==> config.mk <==
export PLATFORM = asap7
export DESIGN_NAME = mem_request_ctrl_flat
export DESIGN_NICKNAME = d
export VERILOG_FILES = /design/src/rtl/mem_request_ctrl_pkg.sv /design/src/rtl/mem_request_ctrl_if.sv /design/src/rtl/mem_request_ctrl_wait_timer.sv /design/src/rtl/mem_request_ctrl.sv /design/src/flat_wrapper.sv
export SDC_FILE = /design/constraint.sdc
export NUM_CORES = 1
export LEC_CHECK = 0
export ABC_CLOCK_PERIOD_IN_PS = 545
export BUFFER_PORTS_ARGS = -buffer_cell BUFx2_ASAP7_75t_R
export CORE_MARGIN = 1.2
export CORE_UTILIZATION = 51
export CORNER = WC
export CTS_CLUSTER_DIAMETER = 5
export CTS_CLUSTER_SIZE = 10
export DETAILED_ROUTE_END_ITERATION = 6
export HOLD_SLACK_MARGIN = 15.0
export PLACE_DENSITY_LB_ADDON = 0.25
export SYNTH_ARGS = -nofsm -noshare
export SYNTH_HDL_FRONTEND = slang
export SYNTH_SLANG_ARGS = --single-unit
==> constraint.sdc <==
# times in ps, capacitances in fF
create_clock -name clk -period 545 [get_ports clk]
set_input_delay 81.75 -clock clk [delete_from_list [all_inputs] [get_ports clk]]
set_output_delay 81.75 -clock clk [all_outputs]
set_load 5 [all_outputs]
==> src/rtl/mem_request_ctrl_pkg.sv <==
// Shared definitions for the load/store memory request controller.
package mem_request_ctrl_pkg;

  localparam logic [3:0] OP_NOP = 4'd0;
  localparam logic [3:0] OP_LB  = 4'd7;
  localparam logic [3:0] OP_LW  = 4'd8;
  localparam logic [3:0] OP_SB  = 4'd9;
  localparam logic [3:0] OP_SW  = 4'd10;

  localparam int MEM_LAT_DEFAULT = 11;
  localparam int TIMEOUT_DEFAULT = 32;
  localparam int WAIT_CNT_W      = 6;

  typedef enum logic [1:0] {
    ST_IDLE  = 2'd0,
    ST_ISSUE = 2'd1,
    ST_WAIT  = 2'd2,
    ST_DONE  = 2'd3
  } state_t;

  // Debug view of the controller: FSM state, wait counter, and a flag that is
  // high while a response is later than the nominal memory latency.
  typedef struct packed {
    state_t                  state;
    logic [WAIT_CNT_W-1:0]   wait_cnt;
    logic                    past_nominal;
  } dbg_t;

  function automatic logic is_load_op(input logic [3:0] op);
    return (op == OP_LB) || (op == OP_LW);
  endfunction

  function automatic logic is_store_op(input logic [3:0] op);
    return (op == OP_SB) || (op == OP_SW);
  endfunction

endpackage

==> src/rtl/mem_request_ctrl_if.sv <==
// Bundle of the LSQ request, data-memory and completion channels.
//
// Handshakes: a transfer on req_* or cmp_* happens on a rising clock edge
// where valid and ready are both high. The producer keeps valid and its
// payload stable until that edge; ready may change freely and never depends
// on valid from the same channel in a way that forms a loop.
interface mem_request_ctrl_if;

  logic        req_valid;
  logic        req_ready;
  logic [31:0] req_pc;
  logic [31:0] req_addr;
  logic [5:0]  req_reg;
  logic [3:0]  req_optype;
  logic [31:0] req_data;

  logic [31:0] mem_inst_pc;
  logic [31:0] mem_address;
  logic [31:0] mem_dataSw;
  logic [5:0]  mem_reg;
  logic [3:0]  mem_optype;
  logic        mem_read_en;
  logic        mem_write_en;
  logic        mem_cache_miss;
  logic [31:0] mem_ld_data;
  logic        mem_ld_valid;
  logic        mem_st_done;

  logic        cmp_valid;
  logic        cmp_ready;
  logic [31:0] cmp_pc;
  logic [5:0]  cmp_reg;
  logic [31:0] cmp_data;
  logic        cmp_is_store;
  logic        cmp_err;

  // Controller side.
  modport master (
    input  req_valid, req_pc, req_addr, req_reg, req_optype, req_data,
    output req_ready,
    output mem_inst_pc, mem_address, mem_dataSw, mem_reg, mem_optype,
    output mem_read_en, mem_write_en, mem_cache_miss,
    input  mem_ld_data, mem_ld_valid, mem_st_done,
    output cmp_valid, cmp_pc, cmp_reg, cmp_data, cmp_is_store, cmp_err,
    input  cmp_ready
  );

  // LSQ / memory / writeback side.
  modport slave (
    output req_valid, req_pc, req_addr, req_reg, req_optype, req_data,
    input  req_ready,
    input  mem_inst_pc, mem_address, mem_dataSw, mem_reg, mem_optype,
    input  mem_read_en, mem_write_en, mem_cache_miss,
    output mem_ld_data, mem_ld_valid, mem_st_done,
    input  cmp_valid, cmp_pc, cmp_reg, cmp_data, cmp_is_store, cmp_err,
    output cmp_ready
  );

endinterface

==> src/rtl/mem_request_ctrl_wait_timer.sv <==
// Saturating wait counter with an expiry flag at TIMEOUT-1.
module mem_wait_timer
  import mem_request_ctrl_pkg::*;
#(
  parameter int TIMEOUT = TIMEOUT_DEFAULT
) (
  input  logic                  clk,
  input  logic                  rst,
  input  logic                  i_clear,
  input  logic                  i_enable,
  output logic [WAIT_CNT_W-1:0] o_count,
  output logic                  o_expired
);

  localparam logic [WAIT_CNT_W-1:0] LIMIT   = WAIT_CNT_W'(TIMEOUT - 1);
  localparam logic [WAIT_CNT_W-1:0] CNT_ONE = WAIT_CNT_W'(1);
  localparam logic [WAIT_CNT_W-1:0] CNT_MAX = '1;

  logic [WAIT_CNT_W-1:0] r_count;

  // Count enabled cycles, stopping at all-ones instead of wrapping.
  always_ff @(posedge clk) begin
    if (rst || i_clear) begin
      r_count <= '0;
    end else if (i_enable && (r_count != CNT_MAX)) begin
      r_count <= r_count + CNT_ONE;
    end
  end

  assign o_count   = r_count;
  assign o_expired = (r_count == LIMIT);

endmodule

==> src/rtl/mem_request_ctrl.sv <==
// Single-outstanding load/store initiator: accepts one op from the LSQ,
// issues it to data memory, waits for the response (or times out) and
// presents a completion record to writeback.
module mem_request_ctrl
  import mem_request_ctrl_pkg::*;
#(
  parameter int MEM_LAT = MEM_LAT_DEFAULT,
  parameter int TIMEOUT = TIMEOUT_DEFAULT
) (
  input  logic                clk,
  input  logic                rst,
  mem_request_ctrl_if.master  io_bus,
  output dbg_t                o_dbg
);

  localparam logic [WAIT_CNT_W-1:0] LAT_CNT = WAIT_CNT_W'(MEM_LAT);

  state_t                r_state;
  state_t                w_next_state;
  logic [31:0]           r_pc;
  logic [31:0]           r_addr;
  logic [31:0]           r_data;
  logic [31:0]           r_ld_data;
  logic [5:0]            r_reg;
  logic [3:0]            r_op;
  logic                  r_err;

  logic                  w_accept;
  logic                  w_resp;
  logic                  w_timeout;
  logic                  w_req_supported;
  logic                  w_is_load;
  logic                  w_is_store;
  logic                  w_timer_clear;
  logic                  w_timer_en;
  logic                  w_expired;
  logic [WAIT_CNT_W-1:0] w_wait_cnt;

  assign w_req_supported = is_load_op(io_bus.req_optype) | is_store_op(io_bus.req_optype);
  assign w_is_load       = is_load_op(r_op);
  assign w_is_store      = is_store_op(r_op);

  // The counter sits at zero through ISSUE and advances once per ISSUE/WAIT
  // cycle, so it equals the number of cycles elapsed since ISSUE.
  assign w_timer_clear = (r_state == ST_IDLE);
  assign w_timer_en    = (r_state == ST_ISSUE) || (r_state == ST_WAIT);

  mem_wait_timer #(
    .TIMEOUT (TIMEOUT)
  ) u_wait_timer (
    .clk       (clk),
    .rst       (rst),
    .i_clear   (w_timer_clear),
    .i_enable  (w_timer_en),
    .o_count   (w_wait_cnt),
    .o_expired (w_expired)
  );

  // FSM state register.
  always_ff @(posedge clk) begin
    if (rst) begin
      r_state <= ST_IDLE;
    end else begin
      r_state <= w_next_state;
    end
  end

  // Next-state selection plus request, strobe and completion outputs.
  always_comb begin
    w_next_state          = r_state;
    w_accept              = 1'b0;
    w_resp                = 1'b0;
    w_timeout             = 1'b0;
    io_bus.req_ready      = 1'b0;
    io_bus.mem_optype     = OP_NOP;
    io_bus.mem_read_en    = 1'b0;
    io_bus.mem_write_en   = 1'b0;
    io_bus.cmp_valid      = 1'b0;
    io_bus.cmp_pc         = '0;
    io_bus.cmp_reg        = '0;
    io_bus.cmp_data       = '0;
    io_bus.cmp_is_store   = 1'b0;
    io_bus.cmp_err        = 1'b0;
    case (r_state)
      ST_IDLE: begin
        io_bus.req_ready = 1'b1;
        if (io_bus.req_valid) begin
          w_accept     = 1'b1;
          // Unsupported ops never touch memory; they complete with an error.
          w_next_state = w_req_supported ? ST_ISSUE : ST_DONE;
        end
      end
      ST_ISSUE: begin
        io_bus.mem_optype   = r_op;
        io_bus.mem_write_en = w_is_store;
        io_bus.mem_read_en  = w_is_load;
        w_next_state        = ST_WAIT;
      end
      ST_WAIT: begin
        io_bus.mem_read_en = w_is_load;
        // Only the pulse matching the op kind counts; a response on the
        // expiry cycle takes priority over the timeout.
        w_resp = (w_is_load & io_bus.mem_ld_valid) | (w_is_store & io_bus.mem_st_done);
        if (w_resp) begin
          w_next_state = ST_DONE;
        end else if (w_expired) begin
          w_timeout    = 1'b1;
          w_next_state = ST_DONE;
        end
      end
      ST_DONE: begin
        io_bus.cmp_valid    = 1'b1;
        io_bus.cmp_pc       = r_pc;
        io_bus.cmp_reg      = r_reg;
        io_bus.cmp_data     = r_ld_data;
        io_bus.cmp_is_store = w_is_store;
        io_bus.cmp_err      = r_err;
        if (io_bus.cmp_ready) begin
          w_next_state = ST_IDLE;
        end
      end
      default: begin
        w_next_state = ST_IDLE;
      end
    endcase
  end

  // Capture the request on accept and the load data / error on completion.
  always_ff @(posedge clk) begin
    if (rst) begin
      r_pc      <= '0;
      r_addr    <= '0;
      r_data    <= '0;
      r_reg     <= '0;
      r_op      <= OP_NOP;
      r_err     <= 1'b0;
      r_ld_data <= '0;
    end else begin
      if (w_accept) begin
        r_pc      <= io_bus.req_pc;
        r_addr    <= io_bus.req_addr;
        r_data    <= io_bus.req_data;
        r_reg     <= io_bus.req_reg;
        r_op      <= io_bus.req_optype;
        r_err     <= ~w_req_supported;
        r_ld_data <= '0;
      end
      if (w_resp && w_is_load) begin
        r_ld_data <= io_bus.mem_ld_data;
      end
      if (w_timeout) begin
        r_err <= 1'b1;
      end
    end
  end

  assign io_bus.mem_inst_pc    = r_pc;
  assign io_bus.mem_address    = r_addr;
  assign io_bus.mem_dataSw     = r_data;
  assign io_bus.mem_reg        = r_reg;
  assign io_bus.mem_cache_miss = io_bus.mem_read_en;

  assign o_dbg.state        = r_state;
  assign o_dbg.wait_cnt     = w_wait_cnt;
  assign o_dbg.past_nominal = (r_state == ST_WAIT) && (w_wait_cnt > LAT_CNT);

endmodule

==> src/flat_wrapper.sv <==
// flat-port wrapper written by rule: the top's interface ports become plain ports
module mem_request_ctrl_flat import mem_request_ctrl_pkg::*;
#(
  parameter int MEM_LAT = MEM_LAT_DEFAULT,
  parameter int TIMEOUT = TIMEOUT_DEFAULT
)
  (clk, rst, o_dbg, io_bus_req_valid, io_bus_req_pc, io_bus_req_addr, io_bus_req_reg, io_bus_req_optype, io_bus_req_data, io_bus_req_ready, io_bus_mem_inst_pc, io_bus_mem_address, io_bus_mem_dataSw, io_bus_mem_reg, io_bus_mem_optype, io_bus_mem_read_en, io_bus_mem_write_en, io_bus_mem_cache_miss, io_bus_mem_ld_data, io_bus_mem_ld_valid, io_bus_mem_st_done, io_bus_cmp_valid, io_bus_cmp_pc, io_bus_cmp_reg, io_bus_cmp_data, io_bus_cmp_is_store, io_bus_cmp_err, io_bus_cmp_ready);
  mem_request_ctrl_if io_bus_i ();
  input  logic clk;
  input  logic rst;
  output dbg_t o_dbg;
  input wire logic [$bits(io_bus_i.req_valid)-1:0] io_bus_req_valid;
  input wire logic [$bits(io_bus_i.req_pc)-1:0] io_bus_req_pc;
  input wire logic [$bits(io_bus_i.req_addr)-1:0] io_bus_req_addr;
  input wire logic [$bits(io_bus_i.req_reg)-1:0] io_bus_req_reg;
  input wire logic [$bits(io_bus_i.req_optype)-1:0] io_bus_req_optype;
  input wire logic [$bits(io_bus_i.req_data)-1:0] io_bus_req_data;
  output wire logic [$bits(io_bus_i.req_ready)-1:0] io_bus_req_ready;
  output wire logic [$bits(io_bus_i.mem_inst_pc)-1:0] io_bus_mem_inst_pc;
  output wire logic [$bits(io_bus_i.mem_address)-1:0] io_bus_mem_address;
  output wire logic [$bits(io_bus_i.mem_dataSw)-1:0] io_bus_mem_dataSw;
  output wire logic [$bits(io_bus_i.mem_reg)-1:0] io_bus_mem_reg;
  output wire logic [$bits(io_bus_i.mem_optype)-1:0] io_bus_mem_optype;
  output wire logic [$bits(io_bus_i.mem_read_en)-1:0] io_bus_mem_read_en;
  output wire logic [$bits(io_bus_i.mem_write_en)-1:0] io_bus_mem_write_en;
  output wire logic [$bits(io_bus_i.mem_cache_miss)-1:0] io_bus_mem_cache_miss;
  input wire logic [$bits(io_bus_i.mem_ld_data)-1:0] io_bus_mem_ld_data;
  input wire logic [$bits(io_bus_i.mem_ld_valid)-1:0] io_bus_mem_ld_valid;
  input wire logic [$bits(io_bus_i.mem_st_done)-1:0] io_bus_mem_st_done;
  output wire logic [$bits(io_bus_i.cmp_valid)-1:0] io_bus_cmp_valid;
  output wire logic [$bits(io_bus_i.cmp_pc)-1:0] io_bus_cmp_pc;
  output wire logic [$bits(io_bus_i.cmp_reg)-1:0] io_bus_cmp_reg;
  output wire logic [$bits(io_bus_i.cmp_data)-1:0] io_bus_cmp_data;
  output wire logic [$bits(io_bus_i.cmp_is_store)-1:0] io_bus_cmp_is_store;
  output wire logic [$bits(io_bus_i.cmp_err)-1:0] io_bus_cmp_err;
  input wire logic [$bits(io_bus_i.cmp_ready)-1:0] io_bus_cmp_ready;
  assign io_bus_i.req_valid = io_bus_req_valid;
  assign io_bus_i.req_pc = io_bus_req_pc;
  assign io_bus_i.req_addr = io_bus_req_addr;
  assign io_bus_i.req_reg = io_bus_req_reg;
  assign io_bus_i.req_optype = io_bus_req_optype;
  assign io_bus_i.req_data = io_bus_req_data;
  assign io_bus_req_ready = io_bus_i.req_ready;
  assign io_bus_mem_inst_pc = io_bus_i.mem_inst_pc;
  assign io_bus_mem_address = io_bus_i.mem_address;
  assign io_bus_mem_dataSw = io_bus_i.mem_dataSw;
  assign io_bus_mem_reg = io_bus_i.mem_reg;
  assign io_bus_mem_optype = io_bus_i.mem_optype;
  assign io_bus_mem_read_en = io_bus_i.mem_read_en;
  assign io_bus_mem_write_en = io_bus_i.mem_write_en;
  assign io_bus_mem_cache_miss = io_bus_i.mem_cache_miss;
  assign io_bus_i.mem_ld_data = io_bus_mem_ld_data;
  assign io_bus_i.mem_ld_valid = io_bus_mem_ld_valid;
  assign io_bus_i.mem_st_done = io_bus_mem_st_done;
  assign io_bus_cmp_valid = io_bus_i.cmp_valid;
  assign io_bus_cmp_pc = io_bus_i.cmp_pc;
  assign io_bus_cmp_reg = io_bus_i.cmp_reg;
  assign io_bus_cmp_data = io_bus_i.cmp_data;
  assign io_bus_cmp_is_store = io_bus_i.cmp_is_store;
  assign io_bus_cmp_err = io_bus_i.cmp_err;
  assign io_bus_i.cmp_ready = io_bus_cmp_ready;
  mem_request_ctrl #(.MEM_LAT(MEM_LAT), .TIMEOUT(TIMEOUT)) u_core (.clk(clk), .rst(rst), .io_bus(io_bus_i), .o_dbg(o_dbg));
endmodule
* After elaboration in Yosys (flattened, before gate mapping)
Cells that the tools add are included.
** Word-level totals
- Bits in read-only memories :: 0
- Memories kept :: 0
- Bits of input ports :: 144
- Output and inout port bits :: 192
- RAM bits :: 0
- Logic and storage cells :: 72
- Flip-flop bits (word level) :: 147
- Latch bits :: 0
** Cells by class
- Reductions and logical operators :: 14
- $lt $le $gt $ge :: 1
- Shifts and indexed selects :: 0
- Eq/ne operators :: 16
- Bitwise operators :: 5
- Muxes and demuxes :: 26
- $mul :: 0
- Div/mod/pow operators :: 0
- Add/sub/neg operators :: 1
** Operators by type and width (count)
- 32-bit two-way mux :: 4
- 4-bit equality test (second input constant) :: 6
- 1-bit two-way mux :: 14
- 2-bit two-way mux :: 5
- 4-bit by 3-bit equality test with 1-bit output (second input constant) :: 2
- 2-bit case mux with 4 select lines :: 1
- 6-bit by 1-bit adder with 6-bit output (second input constant) :: 1
- 6-bit by 5-bit equality test with 1-bit output (second input constant) :: 1
- 6-bit by 4-bit greater-than comparator with 1-bit output (second input constant) :: 1
- 1-bit logical OR :: 6
- 6-bit two-way mux :: 1
- 6-bit != test (second input constant) :: 1
- 2-bit equality test (second input constant) :: 2
- 4-bit two-way mux :: 1
- 2-bit != test (second input constant) :: 2
- 2-bit nonzero test :: 2
- 1-bit logical AND :: 3
- 3-bit != test (second input constant) :: 1
- 3-bit AND reduction :: 1
- 1-bit AND :: 2
- 2-bit by 1-bit equality test with 1-bit output (second input constant) :: 1
- 2-bit zero test :: 1
- 1-bit bitwise OR :: 2
- 2-bit OR reduction :: 1
- 1-bit inverter :: 1

* Depth between registers and ports, before layout
Gate-level depths: netlist (run 1).
- Depth after elaboration :: 7
- Depth in mapped cells :: 7

* Modules after synthesis
A second synthesis (run 1) with hierarchy kept.
** Second synthesis, totals
- Cells, all modules :: 879
- Area, all modules :: 108.738 um2
** Modules (own cells, without submodules)
- mem_request_ctrl :: area an instance 104.160 um2, cells each 843, instances 1, sequential area each 41.116 um2
- mem_wait_timer :: area an instance 4.578 um2, cells each 36, instances 1, sequential area each 1.750 um2

* Worst setup path after synthesis (run 1)
Ideal clock, no wire load.
- Path kind :: register to output
- From :: register u_core.r_state[1]
- To :: output io_bus_cmp_pc[27]
- Path slack :: 84.5 ps
- Cell stages (with the launch flop) :: 7
- Data required time :: 463.2 ps
- Data arrival time :: 378.8 ps
- Cell sequence :: DFFHQNx1 -> BUFx6f -> OR2x2 -> BUFx2 -> INVx1 -> BUFx2 -> AND2x2
** Between the ends
- Longest elaborated chain between the ends :: 2
** RTL lines
- start, declared :: RTL line mem_request_ctrl.sv:18 : state_t r_state;
- start signal, assigned :: RTL line mem_request_ctrl.sv:64 : r_state <= w_next_state;
- 2-bit equality test :: RTL line mem_request_ctrl.sv:84 : case (r_state)
- 32-bit two-way mux :: RTL line mem_request_ctrl.sv:84
- end, declared :: RTL line flat_wrapper.sv:31 : output wire logic [$bits(io_bus_i.cmp_pc)-1:0] io_bus_cmp_pc;
Every way passes these cells.

* Final worst setup path (run 1)
- From :: register u_core.r_state[1]
- To :: output io_bus_cmp_data[26]
** Between the ends
- Longest elaborated chain between the ends :: 2
** RTL lines
- 2-bit equality test :: RTL line mem_request_ctrl.sv:84
- 32-bit two-way mux :: RTL line mem_request_ctrl.sv:84
- end, declared :: RTL line flat_wrapper.sv:33 : output wire logic [$bits(io_bus_i.cmp_data)-1:0] io_bus_cmp_data;
Every way passes these cells.

==> results of run 1 <==
## cells in the final DEF (no fill, tap or decap), types with 4 or more instances in the layout
cell type / Yosys / final
AND2x2: 43 / 43
AND3x1: 40 / 40
AND4x1: 4 / 4
AOI211x1: 32 / 32
BUFx10: 0 / 16
BUFx2: 157 / 481
BUFx3: 9 / 11
BUFx6f: 2 / 6
DFFHQNx1: 147 / 146
INVx1: 117 / 115
NAND2x1: 7 / 7
NOR2x1: 38 / 38
OA211x2: 109 / 109
OA21x2: 36 / 36
OR2x2: 106 / 106
## routing by layer
metal / track usage [%] / part of all wire (%) / up-vias
M1: - / - / 3428
M2: 24.1 / 35 / 4379
M3: 20.5 / 44 / 662
M4: 6.12 / 14 / 189
M5: 4.37 / 6.0 / 0
M6: 0 / 0 / 0
M7: 0 / 0 / -
## stage by stage
step	total power [uW]	cells	worst slack [ps]	area, sq um
final	777	1342	19.7	142
after global routing	798	1342	1.43	142
after CTS	778	1342	5.58	141
after detailed placement	497	1167	68.6	124
after global placement	496	1167	74.4	124
after floorplan	471	876	84.5	108
## layout make-up
type | instances | area [sq um]
Multi-Input combinational cell | 436 | 45.8
Clock inverter | 10 | 2.08
Sequential cell | 147 | 42.9
Fill cell | 1002 | 65.6
Clock buffer | 22 | 4.91
Inverter | 120 | 5.37
Tap cell | 106 | 3.09
Timing Repair Buffer | 501 | 37.4
## cells by family after synthesis
kind of cell           after synthesis  share of synthesized area, %
XOR/XNOR                             4                         0.609
AO/OA/AOI/OAI                      187                          21.6
flip-flops                         147                          39.8
AND/OR/NAND/NOR                    245                          20.3
buffers and inverters              293                          17.7
## how the worst max path moves through the flow
stage / cells past startpoint / to / slack (ps)
3_5_place_dp: 4 / io_bus_cmp_data[31] / 69
3_3_place_gp: 4 / io_bus_cmp_data[25] / 74
2_1_floorplan: 6 / io_bus_cmp_pc[27] / 84
6_report: 4 / io_bus_cmp_data[26] / 20
5_1_grt: 4 / io_bus_cmp_data[26] / 1
4_1_cts: 5 / io_bus_cmp_pc[12] / 6
## worst max-delay path, stage by stage, from the launching register on
cell and delay (ps):
DFFHQNx2 94, OR2x2 47, BUFx4 80, NOR2x1 30, BUFx2 51
## power breakdown
group	switching [uW]	total, uW	internal [uW]
clock network	112	273	160
logic	112	214	100
registers	6.60	291	284
## timing repair
item,4_1_cts,5_1_grt
endpoints found under the hold margin,139,0
hold buffers,141,0
setup buffers,2,0
resized for setup,2,2
endpoints found under the setup margin,61,27
==> results.py, run 1 <==
metrics = {
    "global_route": {
        "grt_overflow": 0,
        "track_usage_pct": 11.1,
        "grt_max_degree": 56,
        "grt_pass1_vias": 8196,
        "grt_pass1_wl_um": 4120,
    },
    "yosys": {
        "syn_area_per_cell_sq_um": 0.123,
        "synthMostInstantiatedCell": "BUFx2",
        "yosysWarnings": 1,
        "synth_area_leaders": "DFFHQNx1 40%, OA211x2 12%, BUFx2 11%, OR2x2 8.6%, AOI211x1 5.2%",
        "syn-instance-count": 876,
        "synth_area_leader_cell": "DFFHQNx1",
        "yosysUniqueCellTypes": 30,
        "seq_area_frac_synth_pct": 39.8,
        "synth-seq-cells": 147,
        "async_flop_share_pct": 0,
        "synthFlopType": "DFFHQNx1",
        "synth_nets": 1020,
        "synth_top_cell_area_share_pct": 39.8,
        "synth_common_cells": "157 x BUFx2, 147 x DFFHQNx1, 117 x INVx1",
        "synth_area_sq_um": 108,
    },
    "critical_path": {
        "critical_path_arrival_ps": 444,
        "path_max_fanout": 33,
        "r2r_end": "u_core.r_ld_data[25]",
        "start_kind": "register",
        "r2r-start": "u_core.r_op[1]",
        "setup.worst_path.class": "register to output pin",
        "r2r_setup_slack_ps": 78,
        "end_kind": "output pin",
        "worstPathRequired_ps": 463,
        "reg2reg_depth": 6,
        "crit_start": "u_core.r_state[1]",
    },
    "timing": {
        "maxSlewHeadroom_pct": 41.8,
        "setup_viol": 0,
        "period_minus_slack_ps": 525,
        "setup_tns_ps": 0,
        "clock.fmax_mhz": 1900,
        "tightest_slew_ps": 186,
        "final-hold-violation-count": 0,
        "timing.final.crit_share_pct": 96.4,
        "rsz0062_at_grt": "no",
        "finClkSkew_ps": 8.51,
        "hold_ws_ps": 25.5,
        "slew_viol_final": 0,
    },
    "hold_path": {
        "hold_path.class": "input port to register",
        "hold_path.startpoint": "io_bus_req_valid",
        "holdPathStages": 4,
        "hold_end": "u_core.r_state[0]",
    },
    "die": {
        "start_util_pct": 52.1,
        "num_rows": 53,
        "die_w_um": 16.9,
        "io-pin-count": 336,
        "die_y_um": 16.9,
        "die_area_sq_um": 287,
        "core_area_sq_um": 207,
    },
    "pwr": {
        "irDropWorstVdd_mv": 2.01,
        "p_leak_uw": 1.95,
        "powerDensity_nw_per_um2": 5490,
    },
    "final_layout": {
        "nets": 1367,
        "final_util_pct": 68.3,
        "antenna-diode-count": 0,
        "drive_gt1_share_pct": 68.1,
        "area_growth_pct": 31.3,
    },
    "routing": {
        "wl_per_cell_um": 1.99,
        "wl_m2_um": 947,
        "wl_m3_um": 1190,
        "drt-vias-per-instance": 6.45,
        "post-route-drc-count": 0,
        "routed_wl_um": 2670,
        "wl_m4_um": 374,
        "ant_nets": 0,
        "firstDrtPassIters": 4,
        "drtIter0Drc": 160,
        "vias": 8658,
    },
    "cts": {
        "clock_sinks": 147,
        "clockRootBuffer": "BUFx4",
        "htreeDepth": 4,
        "path_clk_slew_ps": 24,
        "clk_latency_ps": 124,
        "numCtsBuffers": 17,
        "clock_path_buffers": 2,
        "cts_tree": "done",
    },
    "placed_design": {
        "portBuffers": 335,
        "gp_congestion": 0.552,
        "dpl.hpwl_um": 1930,
    },
    "job": {
        "maxCapViolCount": 0,
    },
    "status": {
        "status": "complete, no violations",
    },
}
(Power assumes the default switching activity.)
==> run 2, diff against run 1 <==
Settings changed: ABC_CLOCK_PERIOD_IN_PS 545 to 470, BUFFER_PORTS_ARGS -buffer_cell BUFx2_ASAP7_75t_R to unset, CORE_UTILIZATION 51 to 57, DONT_BUFFER_PORTS set to 1, SKIP_CTS_REPAIR_TIMING set to 1.
Clock period 545 ps to 470 ps, I/O delays scaled along.
==> run 2 against run 1 <==
Net effect: the run now ends with hold timing, setup timing unresolved; power is 13% higher; wire length is 0.64% lower; critical path depth stayed put; clock skew is 1.7 ps higher; largest cell class unchanged; largest power group unchanged.
==> results.py, run 2 (synthesis gave the netlist of run 1 again) <==
metrics = {
    "status": {
        "status": "finished with violations",
        "violations": "hold timing, setup timing",
    },
    "routing": {
        "routed_wl_um": 2650,
        "vias": 7807,
        "post-route-drc-count": 0,
        "wl_per_cell_um": 2.45,
        "firstDrtPassIters": 4,
        "drtIter0Drc": 137,
        "drt-vias-per-instance": 7.21,
        "ant_nets": 0,
    },
    "timing": {
        "tightest_slew_ps": 166,
        "finClkSkew_ps": 10.2,
        "rsz0062_at_grt": "yes",
        "setup_tns_ps": -9.09,
        "maxSlewHeadroom_pct": 48.0,
        "slew_viol_final": 0,
        "timing.final.crit_share_pct": 101,
        "final-hold-violation-count": 61,
        "clock.fmax_mhz": 2110,
        "setup_slack_ps": -3.33,
        "period_minus_slack_ps": 473,
        "hold_ws_ps": -28.1,
        "setup_viol": 3,
    },
    "critical_path": {
        "r2r-start": "u_core.r_state[0]",
        "worstPathRequired_ps": 400,
        "setup.worst_path.class": "register to output pin",
        "critPathMaxStageDelay_ps": 90,
        "end_kind": "output pin",
        "crit_start": "u_core.r_state[0]",
        "crit_path_cell_trace": "BUFx3 -> BUFx6f -> XOR2x2 -> OA21x2",
        "start_kind": "register",
        "critical_path_arrival_ps": 403,
        "crit_family": "flip-flops",
        "crit_buf_inv": 2,
        "path_max_fanout": 3,
        "cp_slowest_cell": "DFFHQNx1",
    },
    "hold_path": {
        "hold_path.startpoint": "io_bus_req_pc[18]",
        "hold_path.class": "input port to register",
    },
    "global_route": {
        "grt_pass1_vias": 6433,
        "grt_pass1_wl_um": 3520,
        "grt_overflow": 0,
        "track_usage_pct": 10.6,
        "grt_max_degree": 54,
    },
    "die": {
        "io-pin-count": 336,
        "start_util_pct": 58.5,
        "die_area_sq_um": 261,
        "num_rows": 50,
        "core_area_sq_um": 184,
        "die_w_um": 16.2,
        "die_y_um": 16.2,
    },
    "cts": {
        "clock_sinks": 147,
        "path_clk_slew_ps": 24,
        "clk_latency_ps": 124,
        "numCtsBuffers": 17,
        "htreeDepth": 4,
        "clock_path_buffers": 2,
        "clockRootBuffer": "BUFx4",
        "cts_tree": "done",
    },
    "placed_design": {
        "gp_congestion": 0.581,
        "dpl.hpwl_um": 1800,
        "portBuffers": 0,
        "dp.cells": 861,
        "place_ws_ps": 41.6,
    },
    "pwr": {
        "p_seq_share_pct": 38.4,
        "total_power_uw": 881,
        "p_comb_share_pct": 25.8,
        "p_int_uw": 621,
        "irDropWorstVdd_mv": 3.01,
        "power_frac_clock_pct": 35.8,
        "switching_power_uw": 258,
        "p_leak_uw": 1.79,
        "swShare_pct": 29.3,
        "powerDensity_nw_per_um2": 6980,
    },
    "final_layout": {
        "layout_common_cells": "194 x BUFx2, 147 x DFFHQNx1, 115 x INVx1",
        "seq_area_sq_um": 42.9,
        "final_util_pct": 68.5,
        "stdcell_count": 1083,
        "nets": 1114,
        "final_common_cell": "BUFx2",
        "drive_gt1_share_pct": 60.4,
        "fillers": 788,
        "area_growth_pct": 17.1,
        "multiInputGateArea_sq_um": 48.3,
        "antenna-diode-count": 0,
    },
    "job": {
        "maxCapViolCount": 0,
    },
}
[run 2: cell types whose count changed in the layout (fill, tap and decap cells not counted), sizes merged]
cell,previous run,this run
CKINVDC,5,3
INV,125,126
BUF,523,271
[run 2: area by class of cell]
cell class,count,share of cell area [%]
clock buffers,23,4.12
clock inverters,9,1.19
inverters,120,4.24
multi-input cells,436,38.2
flip-flops and latches,147,33.9
well taps,100,2.31
repair buffers,248,16.0
[run 2: power by group through the flow]
stage          registers, uW  clock network, uW  logic, uW
6_report                 338                316        227
3_3_place_gp             348                  0        183
4_1_cts                  339                318        186
5_1_grt                  339                328        236
3_5_place_dp             348                  0        186
2_1_floorplan            347                  0        199
[run 2: final timing paths]
check,end,slack [ps],cells after the start
max,io_bus_mem_read_en,-3,4
min reg2reg,u_core.u_wait_timer.o_count[5],98,1
min,u_core.io_bus.mem_inst_pc[18],-28,1
max reg2reg,u_core.io_bus.mem_inst_pc[7],-3,8
[run 2: worst register-to-register path: cells and delay by family (launching register included)]
| family | cells | stage delay [ps] |
|---|---|---|
| buffers and inverters | 5 | 200 |
| AND/OR/NAND/NOR | 2 | 117 |
| flip-flops | 1 | 90 |
| AO/OA/AOI/OAI | 1 | 57 |
[run 2: per-layer routing]
metal / vias to the layer above / track usage (%) / wire [um]
M4: 198 / 7.99 / 429
M1: 2922 / - / -
M6: 0 / 0 / 0
M7: - / 0 / 0
M2: 3954 / 19.8 / 782
M3: 733 / 19.2 / 1250
M5: 0 / 5.48 / 191
[run 2: per-stage QoR]
| step | instance area [sq um] | hold slack (ps) |
|---|---|---|
| final | 126 | -28.1 |
| after global routing | 126 | -35.8 |
| after CTS | 109 | -65.0 |
| after detailed placement | 103 | 68.4 |
| after global placement | 103 | 68.3 |
| after floorplan | 108 | 67.0 |
==> run 3, diff against run 2 <==
Settings changed: PLACE_DENSITY set to 0.86, PLACE_DENSITY_LB_ADDON 0.25 to unset.
==> run 3 against run 2 <==
Net effect: the flow still finishes with violations (hold timing, setup timing); sequential share of layout area rose by 0.22 points; via count increased by 0.68%; global-route usage decreased by 0.38 points; worst hold slack got worse by 0.31 ps; non-clock buffer count down 2; power is 1.9% higher; worst setup slack lost 15 ps; register-to-register slack improved by 17 ps; maximum frequency is 3.0% lower; critical path depth fell by 1; combinational power is essentially flat; flip-flop and latch count unchanged; largest cell class unchanged; highest routed layer unchanged.
==> results.py, run 3 (synthesis gave the netlist of run 1 again) <==
metrics = {
    "routing": {
        "drtIter0Drc": 240,
        "wl_m3_um": 1210,
        "firstDrtPassIters": 4,
        "wl_m2_um": 800,
        "ant_nets": 0,
        "drt-vias-per-instance": 7.27,
        "routed.top_layer": "M5",
        "routed_wl_um": 2650,
        "wl_m4_um": 444,
        "vias": 7860,
        "wl_per_cell_um": 2.45,
        "post-route-drc-count": 0,
    },
    "global_route": {
        "grt_overflow": 0,
        "grt_pass1_vias": 6256,
        "grt_max_degree": 72,
        "track_usage_pct": 10.2,
        "grt_pass1_wl_um": 3400,
    },
    "pwr": {
        "powerDensity_nw_per_um2": 7160,
        "irDropWorstVdd_mv": 3.10,
        "p_leak_uw": 1.78,
        "swShare_pct": 29.0,
        "total_power_uw": 898,
        "p_int_uw": 636,
        "p_seq_share_pct": 37.7,
        "switching_power_uw": 260,
        "power_frac_clock_pct": 37.0,
        "p_comb_share_pct": 25.3,
    },
    "cts": {
        "clock_sinks": 147,
        "path_clk_slew_ps": 24,
        "clockRootBuffer": "BUFx4",
        "htreeDepth": 4,
        "numCtsBuffers": 17,
        "clk_latency_ps": 123,
        "cts_tree": "done",
        "clock_path_buffers": 2,
    },
    "die": {
        "die_y_um": 16.2,
        "die_w_um": 16.2,
        "io-pin-count": 336,
        "start_util_pct": 58.5,
        "core_area_sq_um": 184,
        "num_rows": 50,
        "die_area_sq_um": 261,
    },
    "timing": {
        "clock.fmax_mhz": 2050,
        "maxSlewHeadroom_pct": 43.8,
        "final-hold-violation-count": 50,
        "hold_ws_ps": -28.4,
        "rsz0062_at_grt": "yes",
        "setup_slack_ps": -18.1,
        "timing.final.crit_share_pct": 104,
        "slew_viol_final": 0,
        "tightest_slew_ps": 180,
        "finClkSkew_ps": 7.51,
        "period_minus_slack_ps": 488,
        "setup_viol": 55,
    },
    "critical_path": {
        "worstPathRequired_ps": 400,
        "critical_path_arrival_ps": 418,
        "end_kind": "output pin",
        "setup.worst_path.class": "register to output pin",
        "path_max_fanout": 41,
        "start_kind": "register",
    },
    "final_layout": {
        "fillers": 700,
        "fin_area_sq_um": 125,
        "nets": 1112,
        "antenna-diode-count": 0,
        "layout_common_cells": "196 x BUFx2, 147 x DFFHQNx1, 115 x INVx1",
        "drive_gt1_share_pct": 59.8,
        "area_growth_pct": 16.4,
        "final_common_cell": "BUFx2",
    },
    "placed_design": {
        "dpl.hpwl_um": 1760,
        "gp_congestion": 0.560,
        "place_ws_ps": 41.8,
        "portBuffers": 0,
        "postPlaceCellArea_sq_um": 102,
    },
    "status": {
        "violations": "hold timing, setup timing",
        "status": "finished with violations",
    },
    "job": {
        "maxCapViolCount": 0,
    },
    "hold_path": {
        "hold_path.class": "input port to register",
    },
}
run 3: changes by cell type in the layout (fill, tap and decap cells not counted), moves of 4 or more:
cell    previous run  this run
BUFx6f            12         6
INVx3              6         1
AND3x1            35        39
AND3x2             4         0
BUFx3             37        41
run 3: power by group through the flow:
stage	Sequential (uW)	Combinational [uW]	Clock, uW
after floorplan	347	199	0
after global placement	347	183	0
after detailed placement	348	185	0
after CTS	338	185	333
after global routing	339	235	343
final	338	227	332
run 3: worst max-delay path, stage by stage (launching register included):
cell      delay, ps
DFFHQNx1        103
OR2x6            59
INVx11           18
AND2x4           70
run 3: cell type report:
cell class	instances	area, sq um	share of cell area (%)
multi-input combinational	436	48.1	38.3
sequential	147	42.9	34.2
timing repair buffer	246	19.5	15.5
clock buffer	24	5.60	4.46
inverter	120	5.48	4.37
tap	100	2.92	2.32
clock inverter	8	1.04	0.825
run 3: through the flow:
| stage | hold WS [ps] | cells | utilization (%) | TNS [ps] |
|---|---|---|---|---|
| global placement | 68.3 | 862 | 55.5 | 0 |
| floorplan | 67.0 | 876 | - | 0 |
| detailed placement | 68.4 | 862 | 55.5 | 0 |
| CTS | -65.1 | 894 | 59.1 | -5741 |
| finish | -28.4 | 1081 | 68.0 | -528 |
| global route | -36.2 | 1081 | 68.0 | -991 |
run 3: per-layer routing:
layer  global-route usage, %  vias up
M4                      7.70      195
M2                      20.3     4003
M7                         0        -
M3                      17.3      743
M1                         -     2919
M5                      5.51        0
M6                         0        0
run 3: worst paths after layout:
kind / start / endpoint / slack, ps / cells after the start
max reg2reg: u_core.r_state[1] / u_core.io_bus.mem_inst_pc[12] / 14 / 6
min reg2reg: u_core.u_wait_timer.o_count[5] / u_core.u_wait_timer.o_count[5] / 101 / 1
min: io_bus_req_data[13] / u_core.io_bus.mem_dataSw[13] / -28 / 1
max: u_core.r_state[1] / io_bus_cmp_pc[0] / -18 / 3
